$ cat config.mk
export PLATFORM = asap7
export DESIGN_NAME = issue_rename_unit_flat
export DESIGN_NICKNAME = d
export VERILOG_FILES = /design/src/rtl/issue_rename_if.sv /design/src/rtl/issue_rename_unit.sv /design/src/flat_wrapper.sv
export SDC_FILE = /design/constraint.sdc
export NUM_CORES = 1
export LEC_CHECK = 0
export ABC_CLOCK_PERIOD_IN_PS = 430
export BUFFER_PORTS_ARGS = -buffer_cell BUFx4_ASAP7_75t_R
export CAP_MARGIN = 10
export CORE_ASPECT_RATIO = 0.6
export CORE_MARGIN = 1.5
export CORE_UTILIZATION = 45
export CORNER = TC
export DETAILED_ROUTE_END_ITERATION = 10
export PLACE_DENSITY = 0.62
export SYNTH_ARGS = -nofsm -noshare
export SYNTH_HDL_FRONTEND = slang
export SYNTH_SLANG_ARGS = --single-unit
$ cat constraint.sdc
# times in ps, capacitances in fF
create_clock -name clk1 -period 430 [get_ports clk1]
set_clock_uncertainty 10 [all_clocks]
set_input_delay 21.5 -clock clk1 [delete_from_list [all_inputs] [get_ports clk1]]
set_output_delay 21.5 -clock clk1 [all_outputs]
set_load 1 [all_outputs]
$ cat src/rtl/issue_rename_if.sv
// issue_rename_if: decode, reservation-station, CDB and commit signals of the issue/rename stage
interface issue_rename_if #(
  parameter int NREG = 16,
  parameter int ROB_DEPTH = 8,
  parameter int DATA_W = 16,
  parameter int FUNC_W = 4
);
  localparam int RW = $clog2(NREG);
  localparam int TW = $clog2(ROB_DEPTH);
  logic in_valid, in_ready;
  logic [RW-1:0] in_rs1, in_rs2, in_rd;
  logic [FUNC_W-1:0] in_func;
  logic rs_valid;
  logic [1:0] rs_class;
  logic [FUNC_W-1:0] rs_func;
  logic [TW-1:0] rs_rob_tag;
  logic rs_rdy1, rs_rdy2;
  logic [DATA_W-1:0] rs_val1, rs_val2;
  logic [TW-1:0] rs_tag1, rs_tag2;
  logic [2:0] rs_free;
  logic cdb_valid;
  logic [TW-1:0] cdb_tag;
  logic [DATA_W-1:0] cdb_data;
  logic commit_valid;
  logic [TW-1:0] commit_tag;
  logic [RW-1:0] commit_rd;
  logic [DATA_W-1:0] commit_data;
  modport slave (
    input in_valid, in_rs1, in_rs2, in_rd, in_func, rs_free, cdb_valid, cdb_tag, cdb_data,
    output in_ready, rs_valid, rs_class, rs_func, rs_rob_tag, rs_rdy1, rs_rdy2, rs_val1, rs_val2,
    rs_tag1, rs_tag2, commit_valid, commit_tag, commit_rd, commit_data
  );
  modport master (
    output in_valid, in_rs1, in_rs2, in_rd, in_func, rs_free, cdb_valid, cdb_tag, cdb_data,
    input in_ready, rs_valid, rs_class, rs_func, rs_rob_tag, rs_rdy1, rs_rdy2, rs_val1, rs_val2,
    rs_tag1, rs_tag2, commit_valid, commit_tag, commit_rd, commit_data
  );
endinterface

$ cat src/rtl/issue_rename_unit.sv
// issue_rename_unit: Tomasulo issue stage with RAT renaming, ROB allocation and in-order commit
// Define ISSUE_CDB_BYPASS_EN to forward a same-cycle CDB result into issuing operands.
module issue_rename_unit #(
  parameter int NREG = 16,
  parameter int ROB_DEPTH = 8,
  parameter int RS_PER_CLASS = 3,
  parameter int DATA_W = 16,
  parameter int FUNC_W = 4
) (
  input logic clk1,
  input logic rst,
  issue_rename_if.slave bus
);
  localparam int RW = $clog2(NREG);
  localparam int TW = $clog2(ROB_DEPTH);
  localparam int OW = $clog2(RS_PER_CLASS + 1);
  logic [DATA_W-1:0] regfile [NREG];
  logic rat_busy [NREG];
  logic [TW-1:0] rat_tag [NREG];
  logic [RW-1:0] rob_rd [ROB_DEPTH];
  logic rob_dest [ROB_DEPTH];
  logic rob_done [ROB_DEPTH];
  logic [DATA_W-1:0] rob_val [ROB_DEPTH];
  logic [TW:0] head, tail;
  logic [OW-1:0] occ [3];
  logic [1:0] fcls, cls;
  logic [RW-1:0] src [2];
  logic rdy [2];
  logic hit [2];
  logic [DATA_W-1:0] val [2];
  logic [TW-1:0] tag [2];
  logic [TW-1:0] hi, ti;
  logic full, stall, fire, do_commit;
  assign hi = head[TW-1:0];
  assign ti = tail[TW-1:0];
  assign fcls = bus.in_func[FUNC_W-1 -: 2];
  assign cls = fcls == 2'b11 ? 2'b00 : fcls;
  assign src[0] = bus.in_rs1;
  assign src[1] = bus.in_rs2;
  always_comb begin
    for (int i = 0; i < 2; i++) begin
      tag[i] = rat_tag[src[i]];
      hit[i] = bus.cdb_valid && rat_busy[src[i]] && bus.cdb_tag == tag[i];
`ifdef ISSUE_CDB_BYPASS_EN
      rdy[i] = !rat_busy[src[i]] || hit[i] || rob_done[tag[i]];
      val[i] = !rat_busy[src[i]] ? regfile[src[i]] : hit[i] ? bus.cdb_data : rob_val[tag[i]];
`else
      rdy[i] = !rat_busy[src[i]] || rob_done[tag[i]];
      val[i] = !rat_busy[src[i]] ? regfile[src[i]] : rob_val[tag[i]];
`endif
    end
  end
`ifdef ISSUE_CDB_BYPASS_EN
  assign stall = 1'b0;
`else
  // without bypass, hold the instruction one cycle so it picks the result up from the ROB
  assign stall = hit[0] || hit[1];
`endif
  assign full = hi == ti && head[TW] != tail[TW];
  assign bus.in_ready = !rst && !full && occ[cls] < OW'(RS_PER_CLASS) && !stall;
  assign fire = bus.in_valid && bus.in_ready;
  assign do_commit = head != tail && rob_done[hi];
  assign bus.rs_valid = fire;
  assign bus.rs_class = cls;
  assign bus.rs_func = bus.in_func;
  assign bus.rs_rob_tag = ti;
  assign bus.rs_rdy1 = rdy[0];
  assign bus.rs_rdy2 = rdy[1];
  assign bus.rs_val1 = val[0];
  assign bus.rs_val2 = val[1];
  assign bus.rs_tag1 = tag[0];
  assign bus.rs_tag2 = tag[1];
  always_ff @(posedge clk1) begin
    if (rst) begin
      for (int i = 0; i < NREG; i++) begin
        regfile[i] <= '0;
        rat_busy[i] <= 1'b0;
        rat_tag[i] <= '0;
      end
      for (int i = 0; i < ROB_DEPTH; i++) rob_done[i] <= 1'b0;
      for (int i = 0; i < 3; i++) occ[i] <= '0;
      head <= '0;
      tail <= '0;
      bus.commit_valid <= 1'b0;
      bus.commit_tag <= '0;
      bus.commit_rd <= '0;
      bus.commit_data <= '0;
    end else begin
      for (int c = 0; c < 3; c++)
        occ[c] <= occ[c] + OW'(fire && cls == 2'(c)) - OW'(bus.rs_free[c] && occ[c] != '0);
      if (bus.cdb_valid) begin
        rob_done[bus.cdb_tag] <= 1'b1;
        rob_val[bus.cdb_tag] <= bus.cdb_data;
      end
      bus.commit_valid <= do_commit;
      if (do_commit) begin
        if (rob_dest[hi]) regfile[rob_rd[hi]] <= rob_val[hi];
        if (rat_tag[rob_rd[hi]] == hi) rat_busy[rob_rd[hi]] <= 1'b0;
        rob_done[hi] <= 1'b0;
        head <= head + (TW+1)'(1);
        bus.commit_tag <= hi;
        bus.commit_rd <= rob_rd[hi];
        bus.commit_data <= rob_val[hi];
      end
      // placed after commit so a same-cycle rename of the retiring rd keeps it busy
      if (fire) begin
        rob_rd[ti] <= bus.in_rd;
        rob_dest[ti] <= cls != 2'd2;
        rob_done[ti] <= 1'b0;
        tail <= tail + (TW+1)'(1);
        if (cls != 2'd2) begin
          rat_busy[bus.in_rd] <= 1'b1;
          rat_tag[bus.in_rd] <= ti;
        end
      end
    end
  end
endmodule
$ cat src/flat_wrapper.sv
// flat-port wrapper written by rule: the top's interface ports become plain ports
module issue_rename_unit_flat 
#(
  parameter int NREG = 16,
  parameter int ROB_DEPTH = 8,
  parameter int RS_PER_CLASS = 3,
  parameter int DATA_W = 16,
  parameter int FUNC_W = 4
)
  (clk1, rst, bus_in_valid, bus_in_rs1, bus_in_rs2, bus_in_rd, bus_in_func, bus_rs_free, bus_cdb_valid, bus_cdb_tag, bus_cdb_data, bus_in_ready, bus_rs_valid, bus_rs_class, bus_rs_func, bus_rs_rob_tag, bus_rs_rdy1, bus_rs_rdy2, bus_rs_val1, bus_rs_val2, bus_rs_tag1, bus_rs_tag2, bus_commit_valid, bus_commit_tag, bus_commit_rd, bus_commit_data);
  issue_rename_if #(.NREG(NREG), .ROB_DEPTH(ROB_DEPTH), .DATA_W(DATA_W), .FUNC_W(FUNC_W)) bus_i ();
  input logic clk1;
  input logic rst;
  input wire logic [$bits(bus_i.in_valid)-1:0] bus_in_valid;
  input wire logic [$bits(bus_i.in_rs1)-1:0] bus_in_rs1;
  input wire logic [$bits(bus_i.in_rs2)-1:0] bus_in_rs2;
  input wire logic [$bits(bus_i.in_rd)-1:0] bus_in_rd;
  input wire logic [$bits(bus_i.in_func)-1:0] bus_in_func;
  input wire logic [$bits(bus_i.rs_free)-1:0] bus_rs_free;
  input wire logic [$bits(bus_i.cdb_valid)-1:0] bus_cdb_valid;
  input wire logic [$bits(bus_i.cdb_tag)-1:0] bus_cdb_tag;
  input wire logic [$bits(bus_i.cdb_data)-1:0] bus_cdb_data;
  output wire logic [$bits(bus_i.in_ready)-1:0] bus_in_ready;
  output wire logic [$bits(bus_i.rs_valid)-1:0] bus_rs_valid;
  output wire logic [$bits(bus_i.rs_class)-1:0] bus_rs_class;
  output wire logic [$bits(bus_i.rs_func)-1:0] bus_rs_func;
  output wire logic [$bits(bus_i.rs_rob_tag)-1:0] bus_rs_rob_tag;
  output wire logic [$bits(bus_i.rs_rdy1)-1:0] bus_rs_rdy1;
  output wire logic [$bits(bus_i.rs_rdy2)-1:0] bus_rs_rdy2;
  output wire logic [$bits(bus_i.rs_val1)-1:0] bus_rs_val1;
  output wire logic [$bits(bus_i.rs_val2)-1:0] bus_rs_val2;
  output wire logic [$bits(bus_i.rs_tag1)-1:0] bus_rs_tag1;
  output wire logic [$bits(bus_i.rs_tag2)-1:0] bus_rs_tag2;
  output wire logic [$bits(bus_i.commit_valid)-1:0] bus_commit_valid;
  output wire logic [$bits(bus_i.commit_tag)-1:0] bus_commit_tag;
  output wire logic [$bits(bus_i.commit_rd)-1:0] bus_commit_rd;
  output wire logic [$bits(bus_i.commit_data)-1:0] bus_commit_data;
  assign bus_i.in_valid = bus_in_valid;
  assign bus_i.in_rs1 = bus_in_rs1;
  assign bus_i.in_rs2 = bus_in_rs2;
  assign bus_i.in_rd = bus_in_rd;
  assign bus_i.in_func = bus_in_func;
  assign bus_i.rs_free = bus_rs_free;
  assign bus_i.cdb_valid = bus_cdb_valid;
  assign bus_i.cdb_tag = bus_cdb_tag;
  assign bus_i.cdb_data = bus_cdb_data;
  assign bus_in_ready = bus_i.in_ready;
  assign bus_rs_valid = bus_i.rs_valid;
  assign bus_rs_class = bus_i.rs_class;
  assign bus_rs_func = bus_i.rs_func;
  assign bus_rs_rob_tag = bus_i.rs_rob_tag;
  assign bus_rs_rdy1 = bus_i.rs_rdy1;
  assign bus_rs_rdy2 = bus_i.rs_rdy2;
  assign bus_rs_val1 = bus_i.rs_val1;
  assign bus_rs_val2 = bus_i.rs_val2;
  assign bus_rs_tag1 = bus_i.rs_tag1;
  assign bus_rs_tag2 = bus_i.rs_tag2;
  assign bus_commit_valid = bus_i.commit_valid;
  assign bus_commit_tag = bus_i.commit_tag;
  assign bus_commit_rd = bus_i.commit_rd;
  assign bus_commit_data = bus_i.commit_data;
  issue_rename_unit #(.NREG(NREG), .ROB_DEPTH(ROB_DEPTH), .RS_PER_CLASS(RS_PER_CLASS), .DATA_W(DATA_W), .FUNC_W(FUNC_W)) u_core (.clk1(clk1), .rst(rst), .bus(bus_i));
endmodule
==> results.cfg <==
[run_status]
status = finished with violations
violations = max-slew violations, negative setup slack

[detailed_routing]
route.m4.wl_mm = 2.27
wirelength_mm = 15.5
vias_per_cell = 8.88
drt_pre_antenna_iters = 4
antenna_left = 0
drc = 0
wl_per_cell_um = 3.25
drt_iter0_markers = 1141
vias = 42233
wl_m3_mm = 6.60
wl_m2_mm = 6.30

[yosys]
synth_nets = 4261
synthArstFlopShare_pct = 0
yosys-top-cells-area = DFFHQNx1 (31%), OA211x2 (12%), NAND2x1 (9.3%)
postSynthAreaPerCell_um2 = 0.118
synth_area_leader_cell = DFFHQNx1
ys_seq_area_share_pct = 31.4
synth_cell_types = 39
yosys-top-cells-count = DFFHQNx1 (537), NAND2x1 (528), OA211x2 (518), OA21x2 (424), BUFx2 (380)
ys_warn_count = 2
ys_ff_latch = 537
synthMostInstantiatedCell = DFFHQNx1
synthCells = 4219
synth_area_um2 = 498
synth.top_cell.area_share_pct = 31.4
ys.flop_type = DFFHQNx1

[finish]
fin_cells = 4755
syn_to_final_growth_pct = 15.9
layout.nets = 4536
nFillCells = 5630
drive_gt1_share_pct = 43.7
n_antenna_cell = 0

[placement]
io_buffers = 112
hpwlAfterDp_mm = 9.78
dp.cells = 4483
gp_congestion = 0.599

[worst_setup_path]
r2r_setup_slack_ps = -104
critPathMaxFanout = 9
cp.required_ps = 399
path_class = flip-flop to output pin
r2r-start = u_core.rat_tag[11][0]$_SDFFCE_PN0P_
r2r_cells = 17
critical_path_arrival_ps = 515
timing.rr.end = u_core.rat_busy[8]$_DFF_P_
cp-start-kind = flip-flop
crit_path_end_kind = output pin

[floorplan]
die_y_um = 28.8
core_area_mm2 = 0.00110
dieArea_mm2 = 0.00132
start_util_pct = 45.2
num_rows = 95
die_w_um = 46.0
boundaryPins = 117

[sta]
timing.fmax_mhz = 1830
period_share_pct = 127
final.setup.worst_slack_ps = -117
tns_ps = -21427
max_slew_margin_pct = -31.0
tightest_slew_ps = 419
maxSlewViolCount = 93
setup_violations = 418
hold_viol_final = 0
period_minus_slack_ps = 547
rsz0062_at_grt = yes

[global_routing]
grt_pass1_wl_mm = 21.2
grt_max_degree = 131
track_usage_pct = 12.9
grt_pass1_vias = 34176
grt-ovfl-total = 0

[clock_network]
clock-sinks = 537
clk_latency_ps = 96
cts_htree_levels = 1
ctsRootBufferMaster = BUFx16f
clockBufferDepth = 3
cts_made_buffers = 29
clkTransAtPathRegs_ps = 30
cts_tree = built

[power_and_ir_drop]
combPwrFrac_pct = 30.5
intPower_mw = 3.23
vdd_drop_max_mv = 5.92
clock_power_share_pct = 31.3
power_leakage_nw = 632
p_sw_share_pct = 30.1
p_per_area_mw_per_mm2 = 8010
seqPwrFrac_pct = 38.2
switching_power_mw = 1.39

[min_path]
worstHoldPathType = primary input to flip-flop
worstHoldPathCells = 5
hold_path_end = u_core.rob_val[6][11]$_DFFE_PP_
min-delay-start = bus_cdb_data[11]

[job]
drv_cap = 0
## area by class of cell
cell class	instances	area, µm²	share of cell area, %
clock buffers	42	15.9	2.75
clock inverters	12	1.94	0.336
inverters	309	13.9	2.40
multi-input cells	2949	301	52.2
flip-flops and latches	537	157	27.1
well taps	238	6.94	1.20
repair buffers	668	80.5	13.9
## logic make-up after synthesis
| family | share of synthesized area (%) |
|---|---|
| flops | 31.4 |
| xor+xnor | 0.451 |
| buf+inv | 9.20 |
| simple gates | 22.6 |
| compound gates | 36.3 |
## registers in the layout (all words and copies together), names as in the netlist, named ones only
signal,cells
u_core.occ,6
u_core.bus.commit_rd,4
u_core.tail,4
u_core.head,4
u_core.rob_done,8
u_core.rob_val,128
u_core.rat_tag,48
u_core.regfile,256
u_core.bus.commit_data,16
u_core.bus.commit_valid,1
u_core.rat_busy,16
u_core.rob_dest,8
u_core.rob_rd,32
u_core.bus.commit_tag,3
## worst max-delay path by stage
stage | startpoint | to | slack [ps]
floorplan | flip-flop | u_core.rat_busy[11]$_DFF_P_ | -49
detailed placement | flip-flop | u_core.rat_busy[12]$_DFF_P_ | -76
CTS | u_core.rat_tag[11][0]$_SDFFCE_PN0P_ | bus_rs_val2[8] | -120
finish | u_core.rat_tag[9][0]$_SDFFCE_PN0P_ | bus_rs_val2[6] | -117
global placement | flip-flop | u_core.rat_busy[12]$_DFF_P_ | -73
global route | u_core.rat_tag[9][0]$_SDFFCE_PN0P_ | bus_rs_val2[6] | -129
## critical path, stage by stage (launching register included)
cell	delay, ps
DFFHQNx2	70
NAND2x1	12
OA211x2	39
OR3x1	28
OA211x2	42
NOR2x2	21
INVx5	18
BUFx3	28
AND2x2	19
OR3x1	27
OA211x2	35
AO21x1	26
OAI21x1	21
BUFx4f	25
## power groups by stage
stage          Sequential, mW  Clock, mW  Combinational [mW]
3_5_place_dp             1.82          0                1.26
3_3_place_gp             1.82          0                1.26
4_1_cts                  1.77       1.45                1.35
2_1_floorplan            1.81          0               0.995
6_report                 1.77       1.45                1.41
5_1_grt                  1.77       1.49                1.45
## what timing repair did
action	4_1_cts	5_1_grt
pin swaps	42	82
setup buffers	35	21
cloned	25	35
hold endpoints to repair	245	0
hold buffers	106	0
gates resized for setup	212	162
setup endpoints to repair	421	430
## metal layers
metal,global-route usage [%],share of wire [%],vias up
M1,-,-,15174
M2,35.2,41,23374
M3,23.2,43,3432
M4,3.18,15,251
M5,1.38,1.8,2
M6,0,0.039,0
M7,0,0,-
## cell usage in the layout, fill, tap and decap left out, types with 76 or more instances in the layout
cell / n
DFFHQNx1: 533
OA211x2: 518
NAND2x1: 514
OA21x2: 424
OAI21x1: 360
INVx1: 297
AO21x1: 264
BUFx3: 245
OR3x1: 197
NOR2x1: 157
AND2x2: 113
BUFx2: 107
BUFx6f: 89
BUFx4: 87
BUFx12f: 76
## stage by stage
stage,worst slack (ps),hold WS (ps),total power [mW],utilization [%],area (µm²)
final,-117,6.08,4.62,52.4,577
after global routing,-129,6.08,4.72,52.4,577
after CTS,-120,0.864,4.57,51.1,562
after detailed placement,-75.6,33.0,3.08,47.3,521
after global placement,-72.8,33.0,3.08,47.3,521
after floorplan,-49.3,19.7,2.80,-,510
No activity file was read; power rests on OpenSTA's default activity.
